$ cat config.mk
export PLATFORM = asap7
export DESIGN_NAME = frame_energy_acc
export DESIGN_NICKNAME = d
export VERILOG_FILES = /design/src/rtl/frame_energy_acc.sv
export SDC_FILE = /design/constraint.sdc
export NUM_CORES = 1
export LEC_CHECK = 0
export BUFFER_PORTS_ARGS = -buffer_cell BUFx4_ASAP7_75t_R
export CAP_MARGIN = 20
export CORE_ASPECT_RATIO = 1.4
export CORE_MARGIN = 1
export CORE_UTILIZATION = 58
export CORNER = TC
export CTS_BUF_LIST = BUFx2_ASAP7_75t_R
export DETAILED_ROUTE_END_ITERATION = 6
export PLACE_DENSITY = 0.81
export SYNTH_ARGS = -nofsm -noshare
export SYNTH_HDL_FRONTEND = slang
export SYNTH_SLANG_ARGS = --single-unit
$ cat constraint.sdc
# times in ps, capacitances in fF
create_clock -name clk -period 1070 [get_ports clk]
set_clock_uncertainty 15 [all_clocks]
set_input_delay 160.5 -clock clk [delete_from_list [all_inputs] [get_ports clk]]
set_output_delay 160.5 -clock clk [all_outputs]
set_load 1 [all_outputs]
$ cat src/rtl/frame_energy_acc.sv
// frame_energy_acc: three-stage sum-of-squares over fixed-length frames
// of signed audio samples, feeding a downstream log2 stage.
//
// Ports:
//   clk        rising-edge clock
//   rst_n      async active-low reset
//   i_valid    sample qualifier (no backpressure)
//   i_data     signed sample, DATA_W bits
//   i_restart  abort partial frame (travels with its sample)
//   o_valid    one-cycle pulse, frame energy ready
//   o_energy   unsigned frame energy, held between pulses
//
// Build option: define ENERGY_FLOOR_EN to report a zero-energy frame as 1.
module frame_energy_acc #(
   parameter int DATA_W    = 16,
   parameter int FRAME_LEN = 256,
   parameter int O_WIDTH   = 64
) (
   input  logic               clk,
   input  logic               rst_n,
   input  logic               i_valid,
   input  logic [DATA_W-1:0]  i_data,
   input  logic               i_restart,
   output logic               o_valid,
   output logic [O_WIDTH-1:0] o_energy
);

   localparam int SQ_W  = 2 * DATA_W;
   localparam int CNT_W = (FRAME_LEN > 1) ? $clog2(FRAME_LEN) : 1;
   localparam logic [CNT_W-1:0] LAST = CNT_W'(FRAME_LEN - 1);

   // stage 1
   logic                     s1_valid_q, s1_valid_d;
   logic                     s1_restart_q, s1_restart_d;
   logic signed [DATA_W-1:0] s1_data_q, s1_data_d;

   // stage 2
   logic                     s2_valid_q, s2_valid_d;
   logic                     s2_restart_q, s2_restart_d;
   logic [SQ_W-1:0]          s2_sq_q, s2_sq_d;

   // stage 3
   logic [CNT_W-1:0]         cnt_q, cnt_d;
   logic [O_WIDTH-1:0]       acc_q, acc_d;
   logic                     o_valid_q, o_valid_d;
   logic [O_WIDTH-1:0]       o_energy_q, o_energy_d;

   logic signed [SQ_W-1:0]   s1_ext;
   logic signed [SQ_W-1:0]   sq_full;
   logic [O_WIDTH-1:0]       sq_ext;
   logic [O_WIDTH-1:0]       sum;
   logic [O_WIDTH-1:0]       frame_e;

   // Square at full 2*DATA_W signed width: (-2^(W-1))^2 = 2^(2W-2)
   // still fits as a positive value, so the reinterpretation is exact.
   always_comb begin
      s1_ext  = SQ_W'(s1_data_q);
      sq_full = s1_ext * s1_ext;
   end

   always_comb begin
      s1_valid_d   = i_valid;
      s1_restart_d = i_restart;
      s1_data_d    = i_data;
      s2_valid_d   = s1_valid_q;
      s2_restart_d = s1_restart_q;
      s2_sq_d      = $unsigned(sq_full);
   end

   always_comb begin
      sq_ext = O_WIDTH'(s2_sq_q);
      sum    = acc_q + sq_ext;
`ifdef ENERGY_FLOOR_EN
      frame_e = (sum == '0) ? O_WIDTH'(1) : sum;
`else
      frame_e = sum;
`endif
   end

   always_comb begin
      cnt_d      = cnt_q;
      acc_d      = acc_q;
      o_valid_d  = 1'b0;
      o_energy_d = o_energy_q;
      if (s2_restart_q) begin
         // restart wins over completion: no pulse for the aborted frame
         if (s2_valid_q) begin
            acc_d = sq_ext;
            cnt_d = CNT_W'(1);
         end else begin
            acc_d = '0;
            cnt_d = '0;
         end
      end else if (s2_valid_q) begin
         if (cnt_q == LAST) begin
            cnt_d      = '0;
            acc_d      = sum;
            o_valid_d  = 1'b1;
            o_energy_d = frame_e;
         end else begin
            cnt_d = cnt_q + CNT_W'(1);
            acc_d = (cnt_q == '0) ? sq_ext : sum;
         end
      end
   end

   always_ff @(posedge clk or negedge rst_n) begin
      if (!rst_n) begin
         s1_valid_q   <= 1'b0;
         s1_restart_q <= 1'b0;
         s1_data_q    <= '0;
         s2_valid_q   <= 1'b0;
         s2_restart_q <= 1'b0;
         s2_sq_q      <= '0;
         cnt_q        <= '0;
         acc_q        <= '0;
         o_valid_q    <= 1'b0;
         o_energy_q   <= '0;
      end else begin
         s1_valid_q   <= s1_valid_d;
         s1_restart_q <= s1_restart_d;
         s1_data_q    <= s1_data_d;
         s2_valid_q   <= s2_valid_d;
         s2_restart_q <= s2_restart_d;
         s2_sq_q      <= s2_sq_d;
         cnt_q        <= cnt_d;
         acc_q        <= acc_d;
         o_valid_q    <= o_valid_d;
         o_energy_q   <= o_energy_d;
      end
   end

   assign o_valid  = o_valid_q;
   assign o_energy = o_energy_q;

endmodule

==> results of run 1 <==
==> power groups by stage <==
stage | combinational [mW] | sequential, mW | clock (mW)
global placement | 1.94 | 0.283 | 0
CTS | 1.97 | 0.278 | 0.107
finish | 2.03 | 0.278 | 0.105
floorplan | 1.84 | 0.272 | 0
global route | 2.12 | 0.282 | 0.113
detailed placement | 1.97 | 0.284 | 0
==> how the worst min path moves through the flow <==
stage | slack, ps | end | cells after the start | startpoint
4_1_cts | 25 | s2_restart_q | 1 | s1_restart_q
2_1_floorplan | 32 | s2_restart_q | 1 | s1_restart_q
6_report | 25 | s2_restart_q | 1 | s1_restart_q
3_5_place_dp | 32 | s2_restart_q | 1 | s1_restart_q
5_1_grt | 27 | s2_restart_q | 1 | s1_restart_q
3_3_place_gp | 32 | s2_restart_q | 1 | s1_restart_q
==> repair_timing <==
item / in CTS / in global routing
setup buffers: 1 / 23
pin swaps: 2 / 13
gates resized for setup: 0 / 7
setup endpoints to repair: 1 / 2
==> state kept, by name, summed over array words and instances (netlist names) <==
register and count:
acc_q 64, o_energy 64, cnt_q 8, s1_restart_q 1, s2_sq_q 31, o_valid 1, s2_valid_q 1, s1_valid_q 1
s2_restart_q 1, s1_data_q 16
==> worst max-delay path: stages, from the launching register on <==
cell and delay, ps:
DFFASRHQNx1 75, BUFx5 45, NOR2x1 18, XNOR2x2 44
XNOR2x2 34, FAx1 65, FAx1 79, FAx1 53
INVx1 20, FAx1 41, INVx1 19, FAx1 81
XNOR2x2 51, OR5x1 39, AND3x1 24, OA222x2 37
OA222x2 35, OR4x1 43, AND4x1 21, OR4x1 44
MAJx2 32, MAJx2 30, OA21x2 27, OA211x2 32
XNOR2x2 29
==> Yosys cell counts (13+ instances only) <==
| cell | n |
|---|---|
| AND2x2 | 92 |
| AND3x1 | 51 |
| AND4x1 | 13 |
| AO21x1 | 115 |
| AO22x1 | 24 |
| AO32x1 | 30 |
| BUFx2 | 98 |
| DFFASRHQNx1 | 188 |
| FAx1 | 158 |
| INVx1 | 443 |
| MAJx2 | 97 |
| NAND2x1 | 72 |
| NOR2x1 | 134 |
| OA211x2 | 33 |
| OA21x2 | 81 |
| OAI21x1 | 34 |
| OR2x2 | 71 |
| OR3x1 | 54 |
| OR4x1 | 17 |
| XNOR2x2 | 162 |
| XOR2x2 | 103 |
==> layer usage <==
layer  routed length [um]  GRT usage  part of all wire
M7                      0          0                 0
M6                      0          0                 0
M5                     67     0.0197             0.014
M4                    384     0.0142             0.081
M3                   2760      0.250              0.58
M2                   1550      0.221              0.33
==> stage by stage <==
stage / utilization / instance area, um2 / setup TNS [ps] / setup WS (ps) / instances
final: 0.640 / 297 / 0 / 19.0 / 2589
after detailed placement: 0.628 / 291 / -16.1 / -16.1 / 2533
after CTS: 0.635 / 294 / 0 / 0.367 / 2566
after global routing: 0.640 / 297 / -13.7 / -13.7 / 2589
after floorplan: - / 281 / 0 / 3.43 / 2325
after global placement: 0.628 / 291 / 0 / 2.28 / 2533
==> cell families (layout without fill, tap and decap cells) <==
| logic type | count (synthesis) | in the layout |
|---|---|---|
| buf+inv | 544 | 620 |
| simple gates | 523 | 523 |
| compound gates | 360 | 360 |
| xor+xnor | 267 | 267 |
| fa+ha+maj | 255 | 255 |
| flops | 188 | 188 |
| other cells | 1 | 188 |
==> final cells by class <==
| type | count | area (um2) |
|---|---|---|
| Timing Repair Buffer | 145 | 14.3 |
| Tap cell | 188 | 5.48 |
| Fill cell | 2316 | 167 |
| Clock buffer | 17 | 1.24 |
| Inverter | 443 | 19.4 |
| Sequential cell | 188 | 71.3 |
| Clock inverter | 15 | 2.26 |
| Multi-Input combinational cell | 1405 | 174 |
| Tie cell | 188 | 8.22 |
==> summary.txt, run 1 <==
Final layout
  • Most common cell after layout, fill and taps aside: INVx1
  • Most frequent cells in the layout: 442 x INVx1, 188 x DFFASRHQNx1, 188 x TIEHIx1
  • Layout area overhead: 8.81%
  • Final net count: 2,566
  • N_diodes: 0
  • Layout cell share with drive strength beyond 1: 0.349

Floorplan
  • I/O pins: 85
  • Rows: 94
  • Die H: around 28 um
  • Die W: 20.3 um
  • Die ar.: approximately 560 um2
  • Initial Util: 0.588
  • Core Area: approximately 460 um2

Synthesis
  • Mapped Area: approximately 270 um2
  • Area leader, netlist: DFFASRHQNx1
  • Simple logic cell fraction of the synthesized area: 0.173
  • Adder-cell area share of the yosys netlist: 0.165
  • Yosys warning total: 1
  • Ys async rst share: 1.00
  • Main combinational cell family by area after synthesis: simple AND/OR/NAND/NOR gates
  • Area contributors post-synth: DFFASRHQNx1 26%, FAx1 12%, XNOR2x2 9.5%
  • Xor/xnor cell area share of the yosys netlist: 0.157
  • Synthesized flop and latch total: between 150 and 200
  • Top FF cell, synth: DFFASRHQNx1
  • Sequential share of the synthesized area: 0.261
  • Netlist cell types: 40
  • Syn Area/Cell: 0.127 um2
  • Compound-Gate Fraction of Synth Area: 0.144
  • Post-Synthesis Cells: between 2,000 and 2,500
  • Synth top area share: 0.261

Power
  • Switching pwr: between 1 and 1.5 mW
  • Int Power: 1.37 mW
  • Comb pwr share: 0.841
  • Lkg Pwr: ~210 nW
  • Overall power: about 2.4 mW
  • Flop pwr share: 0.116
  • Peak supply drop: 4700 uV
  • Switching share of total power: 0.430
  • Clock power frac: 0.043
  • Power per cell area: between 8000 and 9000 nW/um2

Worst setup path
  • Setup slack, reg-to-reg: approximately 19 ps
  • R2R cell count: 24
  • Worst reg2reg startpoint: s1_data_q[2]
  • Worst Path Arrival: between 1000 and 1500 ps
  • CP startpoint: s1_data_q[2]
  • CP required: approximately 1100 ps
  • Critical setup path kind: reg2reg
  • CP Max Fanout: 21
  • Crit. End Element: flip-flop
  • Startpoint types: flip-flop
  • Worst r2r dst: s2_sq_q[30]
  • CP endpoint: s2_sq_q[30]

Placed design
  • IO buf count: 84
  • Post-DP HPWL: 3.74 mm
  • GP Congestion: 0.565

Detailed routing
  • Via density per instance: between 6 and 7
  • Vias after detailed routing: approximately 18,000
  • DRT iter0 DRCs: 506
  • Drt first pass iters: 4
  • Routed wire length per instance: between 1.5 and 2 um
  • Post-route ant nets: 0
  • DRC violations left: 0
  • Total Routed Length: roughly 4.8 mm

Timing
  • Max Slew Vio Count: 0
  • Worst hold slack: 24.6 ps
  • Final Hold Viols: 0
  • # setup viols final: 0
  • Max Fclk: approximately 950 MHz
  • Slew @ Worst Pin: between 200 and 300 ps
  • Final worst path period share: 0.982
  • Slew headroom: 0.111
  • Period minus WS final: 1051 ps

Clock network
  • CTS Hold Buffers Added: 0
  • CTS Root Cell: BUFx2
  • CTS Buf Count: 17
  • Clock Latency Late Sink: 100 ps
  • Max clock buf depth: 2
  • H-tree levels: 4
  • Clk sink count: between 150 and 200
  • Clk slew on worst S/H paths: about 51 ps
  • TritonCTS clock tree: built

Global routing
  • Number of global-route vias before repair: between 15,000 and 20,000
  • Largest net degree at the start of global routing: 116
  • Global-route wire length before repair: between 7 and 8 mm
  • Total GRT Usage: 0.105
  • GR Overflow Total: 0

Worst hold path
  • Worst hold path type: reg2reg

Run status
  • Status: finished clean

Job
  • Max Cap Viol: 0
Power figures use the tool's default switching activity.
==> run 2: changes to the inputs <==
Settings changed: ABC_AREA set to 1.
==> summary.txt, run 2 <==
Synthesis
  • Most common cell in the netlist: INVx1
  • Area contributors post-synth: DFFASRHQNx1 26%, XOR2x2 14%, FAx1 12%
  • Syn Area/Cell: between 0.1 and 0.15 um2
  • Top FF cell, synth: DFFASRHQNx1
  • Synth cell count leaders: 495 x INVx1, 283 x NOR2x1, 236 x XOR2x2, 188 x DFFASRHQNx1, 158 x FAx1
  • Sequential share of the synthesized area: 0.256
  • Synth top area share: 0.256
  • Post-Synthesis Cells: about 2,200
  • Area leader, netlist: DFFASRHQNx1
  • Synthesized flop and latch total: approximately 190
  • Netlist cell types: 39
  • Ys async rst share: 1.00
  • Yosys warning total: 1
  • Mapped Area: 278 um2

Timing
  • Slew headroom: 0.181
  • Worst hold slack: 22.2 ps
  • Setup_tns: 0 ps
  • Slew @ Worst Pin: around 260 ps
  • Period minus WS final: 947 ps
  • Max Fclk: 1060 MHz
  • RSZ-0062 raised after global routing: no
  • Setup ws final: ~120 ps
  • Max Slew Vio Count: 0
  • # setup viols final: 0
  • Final Hold Viols: 0
  • Final worst path period share: 0.885

Worst setup path
  • Worst path top cell family by delay: adder cells
  • Slowest cell delay on critical path: between 100 and 150 ps
  • Critical setup path kind: reg2reg
  • Crit-path cells: INVx1 -> AO22x1 -> AND2x2 -> XOR2x2 -> FAx1 -> INVx1 -> FAx1 -> INVx1 -> FAx1 -> INVx1 -> FAx1 -> INVx1 -> FAx1 -> XOR2x2 -> AO21x1 -> AO21x1 -> AO21x1 -> NAND2x1 -> AOI21x1 -> AO21x1 -> AO21x1 -> AO21x1 -> XOR2x2
  • CP required: between 1000 and 1500 ps
  • Worst Path Arrival: 1010 ps
  • CP max stage cell: DFFASRHQNx1
  • Crit-path most repeated cell: AO21x1
  • Setup slack, reg-to-reg: 123 ps
  • Startpoint types: flip-flop
  • Worst reg2reg startpoint: s1_data_q[3]
  • CP Max Fanout: 11
  • Worst path bufs/invs: 5
  • Worst r2r dst: s2_sq_q[24]
  • Crit. End Element: flip-flop
  • R2R cell count: 23

Placed design
  • Placed cell area: approximately 300 um2
  • Placed cell count: about 2,700
  • IO buf count: 84
  • GP Congestion: around 0.6
  • Post-Place Worst Slack: 141 ps
  • Post-DP HPWL: ~4.3 mm

Final layout
  • Final cell count without fillers: approximately 2,700
  • Final net count: 2,662
  • Most common cell after layout, fill and taps aside: INVx1
  • Layout cell share with drive strength beyond 1: 0.244
  • Post-Layout Inst Area: ~300 um2
  • Most frequent cells in the layout: 495 x INVx1, 283 x NOR2x1, 236 x XOR2x2
  • Util after Layout: 0.633
  • Layout area overhead: 7.78%
  • N_diodes: 0

Run status
  • Status: finished clean

Floorplan
  • Die W: roughly 21 um
  • Rows: 95
  • Initial Util: 0.588
  • I/O pins: 85
  • Die ar.: ~570 um2
  • Core Area: ~470 um2
  • Die H: between 20 and 30 um

Global routing
  • Global-route wire length before repair: between 8 and 9 mm
  • Largest net degree at the start of global routing: between 80 and 90
  • GR Overflow Total: 0
  • Total GRT Usage: 0.114
  • Number of global-route vias before repair: about 18,000

Detailed routing
  • M2 WL: 1.56 mm
  • Routed wire length per instance: around 1.9 um
  • Post-route ant nets: 0
  • Drt first pass iters: 7
  • DRT iter0 DRCs: roughly 350
  • DRC violations left: 0
  • Total Routed Length: ~5.1 mm
  • Via density per instance: between 6 and 7
  • M4 Routed Length: ~430 um
  • Vias after detailed routing: approximately 18,000
  • Wire length on M3: 2.99 mm

Power
  • Overall power: between 2 and 2.5 mW
  • Flop pwr share: 0.112
  • Switching pwr: roughly 1.2 mW
  • Lkg Pwr: a little over 200 nW
  • Peak supply drop: ~6000 uV
  • Int Power: about 1.3 mW
  • Power per cell area: 8230 nW/um2
  • Clock power frac: 0.042
  • Switching share of total power: 0.469
  • Comb pwr share: 0.846

Clock network
  • CTS Buf Count: 17
  • Clock Latency Late Sink: between 90 and 100 ps
  • # Post-CTS Setup Buffers: 0
  • TritonCTS clock tree: built
  • CTS Hold Buffers Added: 0
  • H-tree levels: 4
  • Gates resized, CTS repair: 0
  • Max clock buf depth: 2
  • CTS Root Cell: BUFx2
  • Clk sink count: about 190
  • Clk slew on worst S/H paths: between 50 and 60 ps

Worst hold path
  • WHS Path Cells: 1
  • Hold Path Sink: s2_restart_q
  • Worst hold start: s1_restart_q
  • Worst hold path type: reg2reg

Job
  • Max Cap Viol: 0
-- run 2: cell types whose count changed after synthesis, moves of 29 or more --
cell / before / now
NOR2x1: 134 / 283
XOR2x2: 103 / 236
XNOR2x2: 162 / 31
MAJx2: 97 / 12
OR2x2: 71 / 2
AOI21x1: 10 / 69
INVx1: 443 / 495
OAI21x1: 34 / 85
AO21x1: 115 / 155
AND2x2: 92 / 124
OA211x2: 33 / 2
OR3x1: 54 / 25
-- run 2: power by group through the flow --
stage / registers [mW] / clock network (mW) / logic, mW
global route: 0.279 / 0.112 / 2.19
CTS: 0.275 / 0.106 / 2.10
detailed placement: 0.281 / 0 / 2.09
floorplan: 0.272 / 0 / 1.95
finish: 0.276 / 0.104 / 2.09
global placement: 0.280 / 0 / 2.06
-- run 2: worst max path at each step --
| stage | from | to | slack (ps) | cells after the start |
|---|---|---|---|---|
| after floorplan | s1_data_q[3] | s2_sq_q[24] | 231 | 24 |
| after global placement | s1_data_q[3] | s2_sq_q[26] | 158 | 23 |
| after detailed placement | s1_data_q[3] | s2_sq_q[24] | 141 | 23 |
| after CTS | s1_data_q[3] | s2_sq_q[24] | 125 | 23 |
| after global routing | s1_data_q[3] | s2_sq_q[24] | 87 | 20 |
| final | s1_data_q[3] | s2_sq_q[24] | 123 | 23 |
-- run 2: cells by family after synthesis --
family / synth area share
other: 0.000157
DFF: 0.256
AOI/OAI and AO/OA: 0.177
adders and majority gates: 0.122
buffers and inverters: 0.0990
and+or+nand+nor: 0.193
xor gates and xnor gates: 0.154
-- run 2: worst register-to-register path: cells and delay by family (launching register included) --
kind                     cells  stage delay, ps
adder cells (fa/ha/maj)      5             248
buffers and inverters        5             158
XOR/XNOR                     3             116
AO/OA/AOI/OAI                8             236
flip-flops                   1             117
AND/OR/NAND/NOR              2              37
-- run 2: layer usage --
metal / track usage / vias up / part of all wire
M1: - / 6884 / -
M4: 0.0186 / 111 / 0.084
M3: 0.276 / 1029 / 0.58
M2: 0.224 / 10300 / 0.30
M7: 0 / - / 0
M5: 0.0283 / 0 / 0.030
M6: 0 / 0 / 0
-- run 2: layout make-up --
type / count / area, um2
clock buffer: 17 / 1.24
tie: 188 / 8.22
multi-input combinational: 1485 / 179
inverter: 497 / 21.8
tap: 190 / 5.54
clock inverter: 15 / 1.87
timing repair buffer: 107 / 10.6
sequential: 188 / 71.3
fill: 2443 / 174
